[config.mk]
export PLATFORM = ihp-sg13g2
export DESIGN_NAME = i2c_mmio_bridge
export DESIGN_NICKNAME = d
export VERILOG_FILES = /design/src/rtl/i2c_mmio_bridge.sv
export SDC_FILE = /design/constraint.sdc
export NUM_CORES = 1
export LEC_CHECK = 0
export ABC_AREA = 1
export BUFFER_PORTS_ARGS = -buffer_cell sg13g2_buf_2
export CORE_MARGIN = 25
export CORE_UTILIZATION = 45
export CTS_CLUSTER_DIAMETER = 60
export CTS_CLUSTER_SIZE = 6
export DETAILED_ROUTE_END_ITERATION = 10
export GPL_TIMING_DRIVEN = 0
export HOLD_SLACK_MARGIN = 0.08
export PLACE_DENSITY = 0.68
export SKIP_LAST_GASP = 1
export SYNTH_ARGS = -nofsm -noshare
export SYNTH_HDL_FRONTEND = slang
export SYNTH_SLANG_ARGS = --single-unit
[constraint.sdc]
create_clock -name SYS_CLOCK -period 2.3 [get_ports SYS_CLOCK]
set_input_delay 0.23 -clock SYS_CLOCK [delete_from_list [all_inputs] [get_ports SYS_CLOCK]]
set_output_delay 0.23 -clock SYS_CLOCK [all_outputs]
set_load 0.005 [all_outputs]
[src/rtl/i2c_mmio_bridge.sv]
// CPU memory-mapped front end for the I2C transaction controller: queues CMD
// writes in a small FIFO, runs the NEWMSG/CLR_NM handshake and reports status.
module i2c_mmio_bridge #(
    parameter int unsigned FIFO_DEPTH = 4,
    parameter int unsigned CNT_W      = 3
) (
    input  logic        SYS_CLOCK,
    input  logic        RST,
    input  logic        SEL,
    input  logic [1:0]  REG_ADDR,
    input  logic        WR_EN,
    input  logic        RD_EN,
    input  logic [31:0] WR_DATA,
    output logic [31:0] RD_DATA,
    output logic [7:0]  MOSI,
    output logic [6:0]  SLAVE_ADDR,
    output logic        RW,
    output logic        NEWMSG,
    input  logic [7:0]  MISO,
    input  logic        CLR_NM,
    output logic        IRQ
);

    localparam int unsigned PTR_W   = (CNT_W > 1) ? CNT_W - 1 : 1;
    localparam int unsigned ENTRY_W = 16;

    typedef enum logic [1:0] {
        ST_IDLE,
        ST_WAIT_CLR,
        ST_WAIT_REL
    } state_e;

    state_e             state_q, state_d;
    logic [ENTRY_W-1:0] fifo_mem [FIFO_DEPTH];
    logic [PTR_W-1:0]   wr_ptr_q, wr_ptr_d;
    logic [PTR_W-1:0]   rd_ptr_q, rd_ptr_d;
    logic [CNT_W-1:0]   count_q, count_d;
    logic [7:0]         mosi_q, mosi_d;
    logic [6:0]         addr_q, addr_d;
    logic               rw_q, rw_d;
    logic               newmsg_q, newmsg_d;
    logic [7:0]         rxdata_q, rxdata_d;
    logic               rx_valid_q, rx_valid_d;
    logic               done_q, done_d;
    logic               ovf_q, ovf_d;
    logic               irq_en_q, irq_en_d;
    logic               irq_q, irq_d;
    logic [31:0]        rd_data_q, rd_data_d;

    logic               cmd_wr_c, status_wr_c, ctrl_wr_c, rd_c, rxdata_rd_c;
    logic               full_c, empty_c, push_c, pop_c, clr_evt_c;
    logic [ENTRY_W-1:0] head_c;
    logic               unused_c;

    assign unused_c = ^WR_DATA[31:16];

    // Bus decode and FIFO status
    always_comb begin
        cmd_wr_c    = SEL & WR_EN & (REG_ADDR == 2'd0);
        status_wr_c = SEL & WR_EN & (REG_ADDR == 2'd1);
        ctrl_wr_c   = SEL & WR_EN & (REG_ADDR == 2'd3);
        rd_c        = SEL & RD_EN;
        rxdata_rd_c = rd_c & (REG_ADDR == 2'd2);
        full_c      = (count_q == CNT_W'(FIFO_DEPTH));
        empty_c     = (count_q == '0);
        // Fullness is judged before the edge, so a same-cycle pop never rescues a push
        push_c      = cmd_wr_c & ~full_c;
        pop_c       = (state_q == ST_IDLE) & ~empty_c & ~CLR_NM;
        clr_evt_c   = (state_q == ST_WAIT_CLR) & CLR_NM;
        head_c      = fifo_mem[rd_ptr_q];
    end

    always_ff @(posedge SYS_CLOCK) begin
        if (push_c) begin
            fifo_mem[wr_ptr_q] <= WR_DATA[ENTRY_W-1:0];
        end
    end

    // Next-state, handshake outputs, flags and register reads
    always_comb begin
        state_d    = state_q;
        wr_ptr_d   = wr_ptr_q;
        rd_ptr_d   = rd_ptr_q;
        count_d    = count_q + CNT_W'(push_c) - CNT_W'(pop_c);
        mosi_d     = mosi_q;
        addr_d     = addr_q;
        rw_d       = rw_q;
        newmsg_d   = newmsg_q;
        rxdata_d   = rxdata_q;
        rx_valid_d = rx_valid_q;
        done_d     = done_q;
        ovf_d      = ovf_q;
        irq_en_d   = irq_en_q;
        rd_data_d  = '0;

        if (push_c) begin
            wr_ptr_d = wr_ptr_q + PTR_W'(1);
        end

        unique case (state_q)
            ST_IDLE: begin
                if (pop_c) begin
                    rd_ptr_d = rd_ptr_q + PTR_W'(1);
                    mosi_d   = head_c[7:0];
                    addr_d   = head_c[14:8];
                    rw_d     = head_c[15];
                    newmsg_d = 1'b1;
                    state_d  = ST_WAIT_CLR;
                end
            end
            ST_WAIT_CLR: begin
                if (CLR_NM) begin
                    newmsg_d = 1'b0;
                    state_d  = ST_WAIT_REL;
                end
            end
            ST_WAIT_REL: begin
                if (!CLR_NM) begin
                    state_d = ST_IDLE;
                end
            end
            default: state_d = ST_WAIT_REL;
        endcase

        // Clears first so that a coincident set wins
        if (status_wr_c) begin
            if (WR_DATA[1]) rx_valid_d = 1'b0;
            if (WR_DATA[4]) ovf_d      = 1'b0;
            if (WR_DATA[5]) done_d     = 1'b0;
        end
        if (rxdata_rd_c) begin
            rx_valid_d = 1'b0;
        end
        if (cmd_wr_c && full_c) begin
            ovf_d = 1'b1;
        end
        if (clr_evt_c) begin
            done_d = 1'b1;
            if (rw_q) begin
                rxdata_d   = MISO;
                rx_valid_d = 1'b1;
            end
        end
        if (ctrl_wr_c) begin
            irq_en_d = WR_DATA[0];
        end

        if (rd_c) begin
            unique case (REG_ADDR)
                2'd1: begin
                    rd_data_d[0]           = newmsg_q | ~empty_c;
                    rd_data_d[1]           = rx_valid_q;
                    rd_data_d[2]           = full_c;
                    rd_data_d[3]           = empty_c;
                    rd_data_d[4]           = ovf_q;
                    rd_data_d[5]           = done_q;
                    rd_data_d[8 +: CNT_W]  = count_q;
                end
                2'd2:    rd_data_d[7:0] = rxdata_q;
                2'd3:    rd_data_d[0]   = irq_en_q;
                default: rd_data_d      = '0;
            endcase
        end

        irq_d = irq_en_d & done_d;
    end

    // The downstream controller keeps its state across our reset, hence WAIT_REL
    always_ff @(posedge SYS_CLOCK) begin
        if (RST) begin
            state_q    <= ST_WAIT_REL;
            wr_ptr_q   <= '0;
            rd_ptr_q   <= '0;
            count_q    <= '0;
            mosi_q     <= '0;
            addr_q     <= '0;
            rw_q       <= 1'b0;
            newmsg_q   <= 1'b0;
            rxdata_q   <= '0;
            rx_valid_q <= 1'b0;
            done_q     <= 1'b0;
            ovf_q      <= 1'b0;
            irq_en_q   <= 1'b0;
            irq_q      <= 1'b0;
            rd_data_q  <= '0;
        end else begin
            state_q    <= state_d;
            wr_ptr_q   <= wr_ptr_d;
            rd_ptr_q   <= rd_ptr_d;
            count_q    <= count_d;
            mosi_q     <= mosi_d;
            addr_q     <= addr_d;
            rw_q       <= rw_d;
            newmsg_q   <= newmsg_d;
            rxdata_q   <= rxdata_d;
            rx_valid_q <= rx_valid_d;
            done_q     <= done_d;
            ovf_q      <= ovf_d;
            irq_en_q   <= irq_en_d;
            irq_q      <= irq_d;
            rd_data_q  <= rd_data_d;
        end
    end

    assign RD_DATA    = rd_data_q;
    assign MOSI       = mosi_q;
    assign SLAVE_ADDR = addr_q;
    assign RW         = rw_q;
    assign NEWMSG     = newmsg_q;
    assign IRQ        = irq_q;

endmodule

==> results of run 1 <==
-- power by group through the flow --
stage	Combinational (mW)	Clock [mW]	Sequential, mW
finish	0.365	2.88	2.91
global route	0.414	3.02	2.92
CTS	0.362	2.90	2.91
detailed placement	0.351	0	2.93
global placement	0.333	0	2.93
floorplan	0.242	0	2.92
-- layer usage --
metal	vias to the layer above	share of wire	wire, um	GRT usage
Metal5	-	0	0	0
Metal4	0	0.044	947	0
Metal3	102	0.45	9650	0.121
Metal2	1990	0.51	11000	0.192
Metal1	2386	-	-	-
-- cell type report --
cell class	count	area share
Sequential cell	114	0.429
Multi-Input combinational cell	338	0.242
Buffer	53	0.0403
Tie cell	135	0.0753
Clock buffer	49	0.116
Timing Repair Buffer	95	0.0663
Clock inverter	14	0.00586
Inverter	57	0.0247
-- sequential cells by signal (all words and copies together), names as in the netlist --
name,cells
RD_DATA,11
state_q,2
RW,1
IRQ,1
SLAVE_ADDR,7
wr_ptr_q,2
rx_valid_q,1
ovf_q,1
done_q,1
rxdata_q,8
count_q,3
MOSI,8
fifo_mem,64
irq_en_q,1
NEWMSG,1
rd_ptr_q,2
-- repair_timing --
| item | 4_1_cts | 5_1_grt |
|---|---|---|
| hold endpoints to repair | 7 | 0 |
| setup buffers | 0 | 0 |
| hold buffers | 7 | 0 |
-- cells by family (layout without fill, tap and decap cells) --
group,Yosys count,after routing,synth area share
compound gates,166,166,0.162
simple gates,155,155,0.135
other cells,2,135,0.00151
buf+inv,110,268,0.0881
mux,16,16,0.0302
xor+xnor,1,1,0.00151
flops,114,114,0.582
-- final timing paths --
| check | to | slack (ns) | startpoint | cells past startpoint |
|---|---|---|---|---|
| hold reg to reg | fifo_mem[3][14]$_DFFE_PP_ | 0.28 | fifo_mem[3][14]$_DFFE_PP_ | 2 |
| setup / recovery | RD_DATA[5]$_SDFF_PP0_ | 0.91 | RST | 8 |
| setup reg to reg | fifo_mem[0][2]$_DFFE_PP_ | 0.92 | count_q[2]$_SDFF_PP0_ | 9 |
| hold / removal | rxdata_q[0]$_SDFFE_PP0P_ | 0.10 | MISO[0] | 3 |
-- cells in the mapped netlist (12+ instances only) --
master | n | area [sq um]
dfrbpq_1 | 114 | 5580
o21ai_1 | 92 | 835
nand2_1 | 78 | 566
inv_1 | 51 | 278
a21oi_1 | 50 | 454
buf_1 | 31 | 225
a22oi_1 | 23 | 250
nand2b_1 | 17 | 154
mux2_1 | 16 | 290
nor2_1 | 15 | 109
buf_4 | 13 | 189
nor3_1 | 12 | 109
-- layout by cell type (no fill, tap or decap), types with 13 or more instances in the layout --
cell type    n
nand2_1     78
nand2b_1    17
a22oi_1     23
nor2_1      15
buf_8       35
buf_4       13
o21ai_1     92
buf_1       59
a21oi_1     50
buf_2       67
buf_16      16
tielo       21
inv_1       65
dfrbpq_1   114
tiehi      114
mux2_1      16
-- tightest hold or removal path: cells and delay by family --
kind / cells / cell delay (ns)
buffers and inverters: 1 / 0.06
AO/OA/AOI/OAI: 2 / 0.15
==> flow_summary_export.csv, run 1 <==
group,metric,value,unit
worst_setup_path,crit_family,"buffers and inverters",
timing,drv_fanout,1,
grt,overflow,0,
layout,nFillCells,1066,
worst_setup_path,cp_cell_sequence,"dlygate4sd3_1, buf_2, inv_2, buf_1, nand3_1, nor2_1, nand2_1, nor2_1",
power_and_ir_drop,power_leakage,580,nW
clock_network,htreeDepth,5,
clock_network,ctsResizeCount,0,
clock_network,clk_path_buf_depth,3,
hold_path,hold_path_class,"input pin to flop",
floorplan,dieArea,38400,sq um
power_and_ir_drop,power.density,474,nW/um^2
power_and_ir_drop,power.internal,5.10,mW
placement,port_buffers,60,
timing,skew,0.0127,ns
placement,gp_congestion,0.543,
layout,regArea,5580,sq um
clock_network,cts_root_buf,"buf_8",
worst_setup_path,crit_path_frequent_cell,"nor2_1",
timing,setup_viol_count_final,0,
power_and_ir_drop,comb_power_share,0.059,
worst_setup_path,crit_type,"input pin to flop",
grt,antenna_found_initial,0,
worst_setup_path,endpoint_kind,"flop",
clock_network,cts_tree,"built",
floorplan,start_util,0.459,
placement,dpl_worst_slack,0.852,ns
timing,fin_ws,0.908,ns
floorplan,fp.dieW,196,um
layout,final_cell_area,13000,sq um
logic_synthesis,ys_seq_area_frac,0.582,
floorplan,num_rows,38,
outcome,violations,"fanout limit",
logic_synthesis,synthFlopType,"dfrbpq_1",
grt,grt_pass1_vias,4681,
floorplan,io_pins,98,
power_and_ir_drop,finalPower,6.16,mW
logic_synthesis,avgSynthCellArea,17.0,sq um
timing,maxSlewHeadroom,0.863,
floorplan,die-height,196,um
layout,multi_input_comb_area,3150,sq um
layout,areaGrowthSynthToFinish,35.5,%
power_and_ir_drop,peakVddDrop,7080,uV
layout,fin_nets,891,
timing,tns,0,ns
logic_synthesis,yosys_warnings,1,
logic_synthesis,synth-seq-cells,114,
grt,grt_max_degree,17,
worst_setup_path,crit_buf_inv,4,
power_and_ir_drop,sequentialPowerShare,0.473,
floorplan,core_region_area,20900,sq um
floorplan,nWellTaps,0,
logic_synthesis,ys_types,27,
detailed_routing,first_pass_iters,4,
worst_setup_path,worstPathMaxFanout,8,
layout,layout-drive-gt1-share,0.186,
worst_setup_path,cp-start-kind,"input pin",
power_and_ir_drop,swShare,0.172,
run,cap_viol_max_count,0,
power_and_ir_drop,pwr-share-clk,0.468,
detailed_routing,drcViolationCount,0,
timing,rsz0062_at_grt,"false",
clock_network,cts_made_buffers,49,
grt,grt_first_pass_wirelength,33000,um
detailed_routing,drt_iter0_markers,257,
detailed_routing,wl,21600,um
placement,dpl-instance-area,11300,sq um
worst_setup_path,required,2.54,ns
clock_network,clock-sinks,114,
clock_network,clk_pin_slew,0.02,ns
detailed_routing,wl_per_cell,25.3,um
worst_setup_path,arrival,1.63,ns
outcome,status,"complete, but fails checks",
detailed_routing,vias,4478,
placement,place_inst,785,
detailed_routing,ant_nets,0,
power_and_ir_drop,p_switching,1.06,mW
timing,post-route-period-util,0.605,
timing,drv_slew,0,
timing,worst_hold_slack,0.103,ns
layout,n_antenna_cell,0,
timing,tightest_slew,0.343,ns
worst_setup_path,max_stage_delay,0.36,ns
grt,track_usage,0.0763,
timing,hold_viol,0,
placement,place_hpwl,16400,um
clock_network,clk_latency,0.37,ns
timing,timing.fmax,719,MHz
logic_synthesis,syn_inst,564,
timing,layout_min_cycle_time,1.39,ns
detailed_routing,via_per_inst,5.24,
logic_synthesis,netlist_area,9600,sq um
layout,final_cell_count_no_fill,855,
layout,utilization,0.623,
worst_setup_path,cp_slowest_cell,"dlygate4sd3_1",
No activity file was read; power rests on OpenSTA's default activity.
==> run 2: changes to the inputs <==
==> constraint.sdc (replaced) <==
create_clock -name SYS_CLOCK -period 1.3 [get_ports SYS_CLOCK]
set_input_delay 0.13 -clock SYS_CLOCK [delete_from_list [all_inputs] [get_ports SYS_CLOCK]]
set_output_delay 0.13 -clock SYS_CLOCK [all_outputs]
set_load 0.005 [all_outputs]
==> flow_summary_export.csv, run 2 (synthesis results as in run 1) <==
group,metric,value,unit
floorplan,io_pins,98,
grt,grt_pass1_vias,4796,
placement,dpl_worst_slack,-0.125,ns
worst_setup_path,cp_cell_sequence,"dlygate4sd3_1, buf_2, inv_2, buf_1, nand3_1, nor2_1, nand2_1, nor2_1",
power_and_ir_drop,peakVddDrop,12500,uV
floorplan,num_rows,38,
layout,fin_nets,920,
detailed_routing,drcViolationCount,0,
floorplan,die-height,196,um
placement,port_buffers,60,
timing,drv_slew,0,
clock_network,cts_root_buf,"buf_8",
floorplan,start_util,0.459,
layout,layout-drive-gt1-share,0.202,
layout,multi_input_comb_area,3150,sq um
worst_setup_path,cp-start-kind,"input pin",
clock_network,cts_tree,"built",
grt,grt-busiest-layer,"Metal2",
timing,maxSlewHeadroom,0.857,
timing,worst_hold_slack,0.126,ns
placement,dpl-instance-area,11300,sq um
layout,layout_commonest_cell,"tiehi",
worst_setup_path,r2r_cells,9,
floorplan,dieArea,38400,sq um
worst_setup_path,crit_path_frequent_cell,"nor2_1",
worst_setup_path,required,1.53,ns
clock_network,clock-sinks,114,
timing,hold_viol,0,
clock_network,cts_made_buffers,49,
timing,setup_viol_count_final,0,
grt,grt_first_pass_wirelength,33500,um
run,cap_viol_max_count,0,
detailed_routing,first_pass_iters,5,
detailed_routing,via_per_inst,5.25,
grt,track_usage,0.0772,
power_and_ir_drop,p_switching,1.89,mW
detailed_routing,drt_iter0_markers,259,
timing,layout_min_cycle_time,1.22,ns
grt,gr-usage-metal2,0.195,
timing,tightest_slew,0.358,ns
hold_path,hold_path_class,"input pin to flop",
layout,regArea,5590,sq um
detailed_routing,vias,4638,
floorplan,nWellTaps,0,
clock_network,clk_pin_slew,0.02,ns
outcome,violations,"fanout limit",
power_and_ir_drop,power.density,813,nW/um^2
layout,n_antenna_cell,0,
floorplan,core_region_area,20900,sq um
layout,final_cell_area,13500,sq um
outcome,status,"complete, but fails checks",
timing,timing.fmax,823,MHz
clock_network,htreeDepth,5,
power_and_ir_drop,swShare,0.173,
hold_path,hold_path_depth,5,
worst_setup_path,arrival,1.45,ns
worst_setup_path,crit_type,"input pin to flop",
timing,drv_fanout,1,
grt,grt_util_metal3,0.122,
worst_setup_path,worstPathMaxFanout,8,
timing,skew,0.00414,ns
clock_network,clk_path_buf_depth,3,
detailed_routing,wl,21900,um
power_and_ir_drop,pwr-share-clk,0.466,
timing,fin_ws,0.0846,ns
worst_setup_path,cp_slowest_cell,"dlygate4sd3_1",
layout,areaGrowthSynthToFinish,40.5,%
worst_setup_path,max_stage_delay,0.36,ns
placement,place_inst,785,
layout,final_cell_mix,"114 x tiehi, 113 x dfrbpq_1, 92 x o21ai_1",
power_and_ir_drop,sequentialPowerShare,0.470,
placement,gp_congestion,0.543,
power_and_ir_drop,power_leakage,562,nW
timing,post-route-period-util,0.935,
layout,final_cell_count_no_fill,884,
power_and_ir_drop,power.internal,9.07,mW
clock_network,clk_latency,0.36,ns
power_and_ir_drop,comb_power_share,0.064,
grt,overflow,0,
worst_setup_path,endpoint_kind,"flop",
detailed_routing,ant_nets,0,
layout,nFillCells,1028,
layout,largest_reg_flops,64,
placement,place_hpwl,16400,um
floorplan,fp.dieW,196,um
grt,antenna_found_initial,0,
layout,top_register,"fifo_mem",
grt,use_metal4,0,
detailed_routing,wl_per_cell,24.8,um
grt,grt_max_degree,17,
[run 2: changes by cell type in the layout (fill, tap and decap cells not counted), sizes merged]
cell,previous run,this run
dlygate4sd3,7,31
buf,190,195
[run 2: per-layer routing]
layer   vias up  wire [um]
Metal4        0        676
Metal1     2448          -
Metal2     2089      11500
Metal5        -          0
Metal3      101       9750
[run 2: final timing paths]
kind	startpoint	endpoint	slack (ns)
worst max-delay path	RST	RD_DATA[3]$_SDFF_PP0_	0.08
worst min-delay path	REG_ADDR[0]	RD_DATA[0]$_SDFF_PP0_	0.13
worst max register to register	count_q[1]$_SDFF_PP0_	fifo_mem[3][10]$_DFFE_PP_	0.09
worst min register to register	fifo_mem[1][9]$_DFFE_PP_	fifo_mem[1][9]$_DFFE_PP_	0.29
[run 2: cell type report]
cell class                      count  share of cell area
Clock buffer                       49               0.112
Sequential cell                   114               0.414
Multi-Input combinational cell    338               0.234
Timing Repair Buffer              124              0.0994
Inverter                           57              0.0238
Buffer                             53              0.0389
Tie cell                          135              0.0726
Clock inverter                     14             0.00565
[run 2: worst max-delay path, delay by kind of cell]
kind / cells / cell delay [ns]
buffers and inverters: 4 / 0.75
and+or+nand+nor: 4 / 0.57
[run 2: power by group through the flow]
stage | clock [mW] | sequential (mW) | combinational [mW]
after detailed placement | 0 | 5.19 | 0.621
after global routing | 5.34 | 5.17 | 0.785
final | 5.11 | 5.15 | 0.700
after global placement | 0 | 5.18 | 0.589
after floorplan | 0 | 5.17 | 0.428
after CTS | 5.13 | 5.15 | 0.683
[run 2: what timing repair did]
item | CTS | global route
endpoints found under the setup margin | 29 | 68
setup buffers | 0 | 5
endpoints found under the hold margin | 86 | 0
gates resized for setup | 9 | 14
hold buffers | 31 | 0
pin swaps | 0 | 5
[run 2: through the flow]
stage	power [mW]	util	TNS [ns]
finish	11.0	0.646	0
global route	11.3	0.646	-0.0192
CTS	11.0	0.642	0
global placement	5.77	0.532	0
floorplan	5.59	-	0
detailed placement	5.81	0.541	-1.28
